<file path="src/rtl/decode_regfile_pkg.sv">
// Shared processor package for the decode stage.
// Holds the default datapath/register-file sizes and the instruction field
// bit positions used to slice the fetched instruction word.
package decode_regfile_pkg;

    localparam int unsigned XLEN_DEFAULT = 32;
    localparam int unsigned NREG_DEFAULT = 32;

    localparam int unsigned OPCODE_MSB = 6;
    localparam int unsigned OPCODE_LSB = 0;
    localparam int unsigned RD_MSB     = 11;
    localparam int unsigned RD_LSB     = 7;
    localparam int unsigned RS1_MSB    = 19;
    localparam int unsigned RS1_LSB    = 15;
    localparam int unsigned RS2_MSB    = 24;
    localparam int unsigned RS2_LSB    = 20;

    localparam int unsigned OPCODE_W = OPCODE_MSB - OPCODE_LSB + 1;

endpackage : decode_regfile_pkg

</file>
<file path="src/rtl/decode_regfile_regfile_array.sv">
// Register array: NREG x XLEN, register 0 hard-wired to zero.
// Ports:
//   clk, reset              - clock, asynchronous active-high reset (clears all)
//   we, waddr, wdata        - synchronous write port (writes to index 0 dropped)
//   raddr1/rdata1,
//   raddr2/rdata2           - two asynchronous read ports
import decode_regfile_pkg::*;

module regfile_array #(
    parameter int unsigned XLEN = XLEN_DEFAULT,
    parameter int unsigned NREG = NREG_DEFAULT,
    parameter int unsigned AW   = $clog2(NREG)
) (
    input  logic            clk,
    input  logic            reset,
    input  logic            we,
    input  logic [AW-1:0]   waddr,
    input  logic [XLEN-1:0] wdata,
    input  logic [AW-1:0]   raddr1,
    output logic [XLEN-1:0] rdata1,
    input  logic [AW-1:0]   raddr2,
    output logic [XLEN-1:0] rdata2
);

    logic [XLEN-1:0] mem [NREG];

    always_ff @(posedge clk or posedge reset) begin
        if (reset) begin
            for (int unsigned i = 0; i < NREG; i++) begin
                mem[i] <= '0;
            end
        end else if (we && (waddr != '0)) begin
            mem[waddr] <= wdata;
        end
    end

    assign rdata1 = (raddr1 == '0) ? '0 : mem[raddr1];
    assign rdata2 = (raddr2 == '0) ? '0 : mem[raddr2];

endmodule : regfile_array

</file>
<file path="src/rtl/decode_regfile.sv">
// Decode stage with integrated register file.
// Accepts an instruction from fetch, reads (with write-back bypass) its two
// source operands and presents them with rd/opcode to execute one cycle later
// over a valid/ready handshake.
// Ports:
//   clk, reset                 - clock, asynchronous active-high reset
//   in_valid, in_ready, instr  - fetch-side handshake and instruction word
//   flush                      - drop the held or arriving instruction
//   wb_en, wb_addr, wb_data    - register write-back
//   out_valid, out_ready       - execute-side handshake
//   rs1_data, rs2_data         - source operands
//   rd_addr, opcode            - destination index and opcode
import decode_regfile_pkg::*;

module decode_regfile #(
    parameter int unsigned XLEN = XLEN_DEFAULT,
    parameter int unsigned NREG = NREG_DEFAULT,
    localparam int unsigned AW  = $clog2(NREG)
) (
    input  logic                clk,
    input  logic                reset,
    input  logic                in_valid,
    output logic                in_ready,
    input  logic [31:0]         instr,
    input  logic                flush,
    input  logic                wb_en,
    input  logic [AW-1:0]       wb_addr,
    input  logic [XLEN-1:0]     wb_data,
    output logic                out_valid,
    input  logic                out_ready,
    output logic [XLEN-1:0]     rs1_data,
    output logic [XLEN-1:0]     rs2_data,
    output logic [AW-1:0]       rd_addr,
    output logic [OPCODE_W-1:0] opcode
);

    logic [AW-1:0]       rs1_idx;
    logic [AW-1:0]       rs2_idx;
    logic [AW-1:0]       rd_idx;
    logic [OPCODE_W-1:0] opc;
    logic [XLEN-1:0]     arr_rd1;
    logic [XLEN-1:0]     arr_rd2;
    logic [XLEN-1:0]     src1;
    logic [XLEN-1:0]     src2;
    logic                transfer;
    logic                hold;
    // Source indices of the held instruction, kept so write-backs that land
    // while execute stalls can refresh the held operands.
    logic [AW-1:0]       rs1_idx_q;
    logic [AW-1:0]       rs2_idx_q;
    logic                unused_instr_bits;

    assign rs1_idx = AW'(instr[RS1_MSB:RS1_LSB]);
    assign rs2_idx = AW'(instr[RS2_MSB:RS2_LSB]);
    assign rd_idx  = AW'(instr[RD_MSB:RD_LSB]);
    assign opc     = instr[OPCODE_MSB:OPCODE_LSB];
    assign unused_instr_bits = ^{instr[31:25], instr[14:12]};

    regfile_array #(
        .XLEN (XLEN),
        .NREG (NREG),
        .AW   (AW)
    ) u_regfile (
        .clk    (clk),
        .reset  (reset),
        .we     (wb_en),
        .waddr  (wb_addr),
        .wdata  (wb_data),
        .raddr1 (rs1_idx),
        .rdata1 (arr_rd1),
        .raddr2 (rs2_idx),
        .rdata2 (arr_rd2)
    );

    assign in_ready = !out_valid || out_ready;
    assign transfer = in_valid && in_ready && !flush;
    assign hold     = out_valid && !out_ready;

    // Same-cycle write-back bypass for the arriving instruction.
    always_comb begin
        src1 = arr_rd1;
        src2 = arr_rd2;
        if (wb_en && (wb_addr == rs1_idx) && (rs1_idx != '0)) begin
            src1 = wb_data;
        end
        if (wb_en && (wb_addr == rs2_idx) && (rs2_idx != '0)) begin
            src2 = wb_data;
        end
    end

    always_ff @(posedge clk or posedge reset) begin
        if (reset) begin
            out_valid <= 1'b0;
            rs1_data  <= '0;
            rs2_data  <= '0;
            rd_addr   <= '0;
            opcode    <= '0;
            rs1_idx_q <= '0;
            rs2_idx_q <= '0;
        end else if (flush) begin
            out_valid <= 1'b0;
        end else if (transfer) begin
            out_valid <= 1'b1;
            rs1_data  <= src1;
            rs2_data  <= src2;
            rd_addr   <= rd_idx;
            opcode    <= opc;
            rs1_idx_q <= rs1_idx;
            rs2_idx_q <= rs2_idx;
        end else if (hold) begin
            if (wb_en && (wb_addr == rs1_idx_q) && (rs1_idx_q != '0)) begin
                rs1_data <= wb_data;
            end
            if (wb_en && (wb_addr == rs2_idx_q) && (rs2_idx_q != '0)) begin
                rs2_data <= wb_data;
            end
        end else begin
            // Empty, or drained by execute with nothing new arriving; the
            // payload registers keep their last values.
            out_valid <= 1'b0;
        end
    end

endmodule : decode_regfile

</file>
<file path="config.mk">
export PLATFORM = ihp-sg13g2
export DESIGN_NAME = decode_regfile
export DESIGN_NICKNAME = d
export VERILOG_FILES = /design/src/rtl/decode_regfile_pkg.sv /design/src/rtl/decode_regfile_regfile_array.sv /design/src/rtl/decode_regfile.sv
export SDC_FILE = /design/constraint.sdc
export NUM_CORES = 2
export LEC_CHECK = 0
export BUFFER_PORTS_ARGS = -buffer_cell sg13g2_buf_2
export CORE_ASPECT_RATIO = 0.7
export CORE_MARGIN = 20
export CORE_UTILIZATION = 50
export CTS_BUF_LIST = sg13g2_buf_4 sg13g2_buf_8
export CTS_CLUSTER_DIAMETER = 50
export DETAILED_ROUTE_END_ITERATION = 8
export PLACE_DENSITY = 0.65
export SLEW_MARGIN = 40
export SYNTH_ARGS = -nofsm -noshare
export SYNTH_HDL_FRONTEND = slang
export SYNTH_HIERARCHICAL = 1
export SYNTH_SLANG_ARGS = --single-unit
</file>
<file path="constraint.sdc">
create_clock -name clk -period 64.1 [get_ports clk]
set_clock_uncertainty 0.05 [all_clocks]
set_input_delay 12.82 -clock clk [delete_from_list [all_inputs] [get_ports clk]]
set_output_delay 12.82 -clock clk [all_outputs]
set_load 0.01 [all_outputs]
</file>
After elaboration in Yosys (flattened, before gate mapping)
Cells that the tools add are included.
{"block": "classes", "reduce_logical": 30, "n_mux": 22, "bitwise_logic": 4, "n_eq_ne": 5, "order_cmp": 4}
{"operator": "$bwmux W1024", "count": 1}
{"operator": "$mux W32", "count": 15}
{"operator": "$bmux W32 S5", "count": 2}
{"operator": "$demux W32 S5", "count": 1}
{"operator": "$reduce_bool A5 Y1", "count": 5}
{"operator": "$eq A5 B5 Y1", "count": 4}
{"operator": "$ge A6 B6 Y1 const B", "count": 3}
{"operator": "$not A5 Y6", "count": 3}
{"operator": "$logic_and A1 B1 Y1", "count": 13}
{"operator": "$logic_not A5 Y1", "count": 2}
{"operator": "$lt A6 B1 Y1 const B", "count": 1}
{"operator": "$reduce_and A3 Y1", "count": 2}
{"operator": "$reduce_bool A2 Y1", "count": 3}
{"operator": "$logic_not A1 Y1", "count": 3}
{"operator": "$mux W1", "count": 3}
{"operator": "$ne A3 B3 Y1 const B", "count": 1}
{"operator": "$reduce_and A2 Y1", "count": 1}
{"operator": "$logic_or A1 B1 Y1", "count": 1}
{"operator": "$not A1 Y1", "count": 1}
{"block": "word_totals", "output_inout_bits": 78, "reg_bits": 1111, "inputBits": 75, "elab_cells": 104}

Depth between registers and ports, before layout
{"block": "logic_depth", "depth_word": 7, "ltp_mapped": 11, "ltp_nobuf": 7}

By module
Netlist, hierarchy kept.
{"module": "regfile_array", "seq_area_each_um2": 48596.9, "n_inst": 1, "cells_per_inst": 3680, "area_each_um2": 100821.7}
{"module": "decode_regfile", "seq_area_each_um2": 4262.0, "n_inst": 1, "cells_per_inst": 308, "area_each_um2": 7977.9}

Worst setup path after synthesis
No wires, ideal clock.
{"block": "synth_timing", "path_type": "input to output", "from": "input out_ready", "to": "output in_ready", "cell_stages": 2, "path_buffers": 0, "required_time_ns": 51.230, "arrival_time_ns": 12.983, "path_slack_ns": 38.247, "path_cell_list": "nor2b_1 -> inv_1"}
{"block": "synth_between", "elab_chain_cells": 1}
{"element": "start: declaration", "line": "decode_regfile.sv:30", "rtl": "input logic out_ready,"}
{"element": "$logic_or A1 B1 Y1", "line": "decode_regfile.sv:75", "rtl": "assign in_ready = !out_valid || out_ready;"}
{"element": "end: declaration", "line": "decode_regfile.sv:23", "rtl": "output logic in_ready,"}
Every way passes these cells.

Final worst setup path
Ends and elaborated chain as after synthesis.

==> reports/summary.txt <==
Leakage - 7.19 µW
critical path's top delay family - buffers and inverters
Area Overhead vs Synth - 3.71%
worst-margin pin slew - 1.34 ns
most frequent cells in the layout - 1382 x mux2_1, 1079 x dfrbpq_1, 736 x buf_1, 442 x mux4_1, 222 x buf_8
run status - complete, but fails checks
Max Fclk - 38.4 MHz
Die Y - 430 µm
# hold bufs at CTS - 0
vias per cell - 7.98
num tapcells - 0
Synth cell types - 36
CP cell instances - buf_2 > nor2b_1 > inv_1 > buf_2
unrepaired setup endpoints after global routing - false
Max Cap Violations - 0
CTS Buffer Depth - 4
Worst-Skew Late Latency - 0.48 ns
final critical-path required period - 26.02 ns
Synth Cell Area - 0.109 mm²
Die ar. - 0.257 mm²
Routed Metal2 length - 118000 µm
num ports - 153
Hold Fails Final Rpt - 0
pwr/cell area - 16.6 mW/mm²
CTS H-tree depth - 5
nets - 4655
final worst-path cycle share - 0.406
setup violators final - 0
arrival time worst endpoint - 13.15 ns
failing checks - max-fanout violations
Final GP Congestion - 0.472
Slew headroom - 0.466
Yosys Warn Count - 4
average size of a mapped cell - 27.3 µm²
routed wl Metal4 - 7270 µm
Overall Global Routing Usage - 0.125
fin. max-slew vios - 0
commonest non-fill, non-tap cell in the layout - mux2_1
Post-DRT Antenna Nets - 0
GRT overflow - 0
first-pass GRT wire length - 360000 µm
setup_tns - 0 ns
Slowest-stage cell, CP - buf_2
sequential share of the synthesized area - 0.486
routed via count - 37100
Starting Density - 0.506
max-fanout violation count - 1
Die Wd - 598 µm
CP required - 51.23 ns
worst slack, placed - 38.08 ns
Filler cells - 10800
drt drc - 0
crit path launch type - input pin
area share of the largest cell type after synthesis - 0.486
layout cell share with drive strength beyond 1 - 0.0906
initial drt markers - 2173
Port Buf Inserts - 142
CP Buf/Inv Count - 3
PostCTS Resize Cnt - 0
Metal3 wire length - 130000 µm
CTS clk-pin slew, worst paths - 0.03 ns
CP Class - input pin to output port
initial antenna violation count - 0
Setup crit end kind - output port
VDD IR max - 0.000447 V
crit path max fanout - 3
HPWL Detailed - 191000 µm
syn_nets - 4063
WL/cell - 55.0 µm
Syn Inst Count - 3988
CTS root buffer - buf_8
CTS tree - built
Post-Route WL - 256000 µm
flops & latches, synth - 1079
post-CTS setup repair buffer count - 0
CP peak stage delay - 0.10 ns
Top Metal Used - Metal5
vias in the first global route - 39900
cell mode on critical path - buf_2
Core ar. - 0.215 mm²
maximum number of pins on one net before global-route repair - 17
Cell Rows - 102
fin worst setup slack - 38.08 ns
Inserted Clock Buffers - 202
drt pass-1 iters - 5
Worst Hold Class - flop to flop
CTS sink count - 1079
post-synth top area cell - dfrbpq_1
synth top area cells - dfrbpq_1 49%, mux2_1 23%, mux4_1 15%
-- layer usage --
| metal | vias up | global-route usage |
|---|---|---|
| Metal1 | 17700 | - |
| Metal2 | 18600 | 0.268 |
| Metal3 | 816 | 0.232 |
| Metal4 | 24 | 0.00229 |
| Metal5 | - | 0.000249 |
-- worst register-to-register path, stage by stage, from the launching register on --
cell      delay [ns]
dfrbpq_1        0.25
nor2b_1         0.17
nor2_2          0.12
buf_1           0.20
a221oi_1        0.63
buf_1           0.42
buf_1           0.28
buf_1           0.27
mux2_1          0.24
mux2_1          0.12
-- registers in the layout, indices dropped and copies added, names as in the netlist --
signal         count
u_regfile/mem    992
rs1_data          32
rs2_data          32
opcode             7
rd_addr            5
rs1_idx_q          5
rs2_idx_q          5
out_valid          1
-- through the flow --
| stage | total power [µW] | cells | hold WS [ns] | utilization | instance area (µm²) |
|---|---|---|---|---|---|
| final | 1870 | 4650 | 0.266 | 0.525 | 113000 |
| after global routing | 1920 | 4649 | 0.275 | 0.525 | 113000 |
| after CTS | 1860 | 4649 | 0.268 | 0.525 | 113000 |
| after detailed placement | 1420 | 4376 | 0.259 | 0.499 | 107000 |
| after global placement | 1420 | 4376 | 0.258 | 0.499 | 107000 |
| after floorplan | 1400 | 3988 | 0.257 | - | 109000 |
-- cell families after synthesis --
group                     share of synthesized area
buffers and inverters                        0.0766
DFF                                           0.486
xor gates and xnor gates                    0.00213
muxes                                         0.385
and+or+nand+nor                              0.0244
AOI/OAI and AO/OA                            0.0257
-- report_power, final --
group / switching [µW] / internal [µW]
sequential: 66.2 / 1080
combinational: 104 / 161
clock: 194 / 259
-- area by class of cell --
class | count | area, µm² | area share
clock buffer | 222 | 5240 | 0.0464
antenna | 1 | 5.44 | 0.0000482
clock inverter | 51 | 367 | 0.00325
multi-input combinational | 2394 | 47600 | 0.422
sequential | 1079 | 52900 | 0.468
inverter | 25 | 138 | 0.00122
timing repair buffer | 878 | 6630 | 0.0588
-- synth_stat cells --
master    number
a21oi_1       30
a21oi_2        2
a221oi_1      74
a22oi_1       72
and2_1         4
and3_1         3
buf_1        141
buf_16        14
buf_2         37
buf_4         91
buf_8        207
dfrbpq_1    1079
inv_1         24
inv_2          1
mux2_1      1382
mux4_1       442
nand2_1       72
nand2_2        5
nand2b_1      11
nand2b_2       3
nand3_1        5
nand3b_1       7
nand4_1        4
nor2_1        83
nor2_2         9
nor2b_1       30
nor2b_2        4
nor3_1        45
nor4_1         4
nor4_2         4
o21ai_1       71
or2_1          9
or3_1          2
or4_1          1
xnor2_1       11
xor2_1         5
-- final timing paths --
check / cells after the start / end / slack, ns / from
max: 4 / in_ready / 38.08 / out_ready
max in group asynchronous: 12 / u_regfile/mem[598] / 49.04 / reset
max reg2reg: 9 / rs1_data[15] / 61.23 / out_valid
min in group asynchronous: 2 / u_regfile/mem[229] / 12.60 / reset
min: 1 / rs2_data[10] / 0.27 / rs2_data[10]
min reg2reg: 1 / rs2_data[10] / 0.27 / rs2_data[10]
Note: power is estimated with default switching activity, not from simulation.
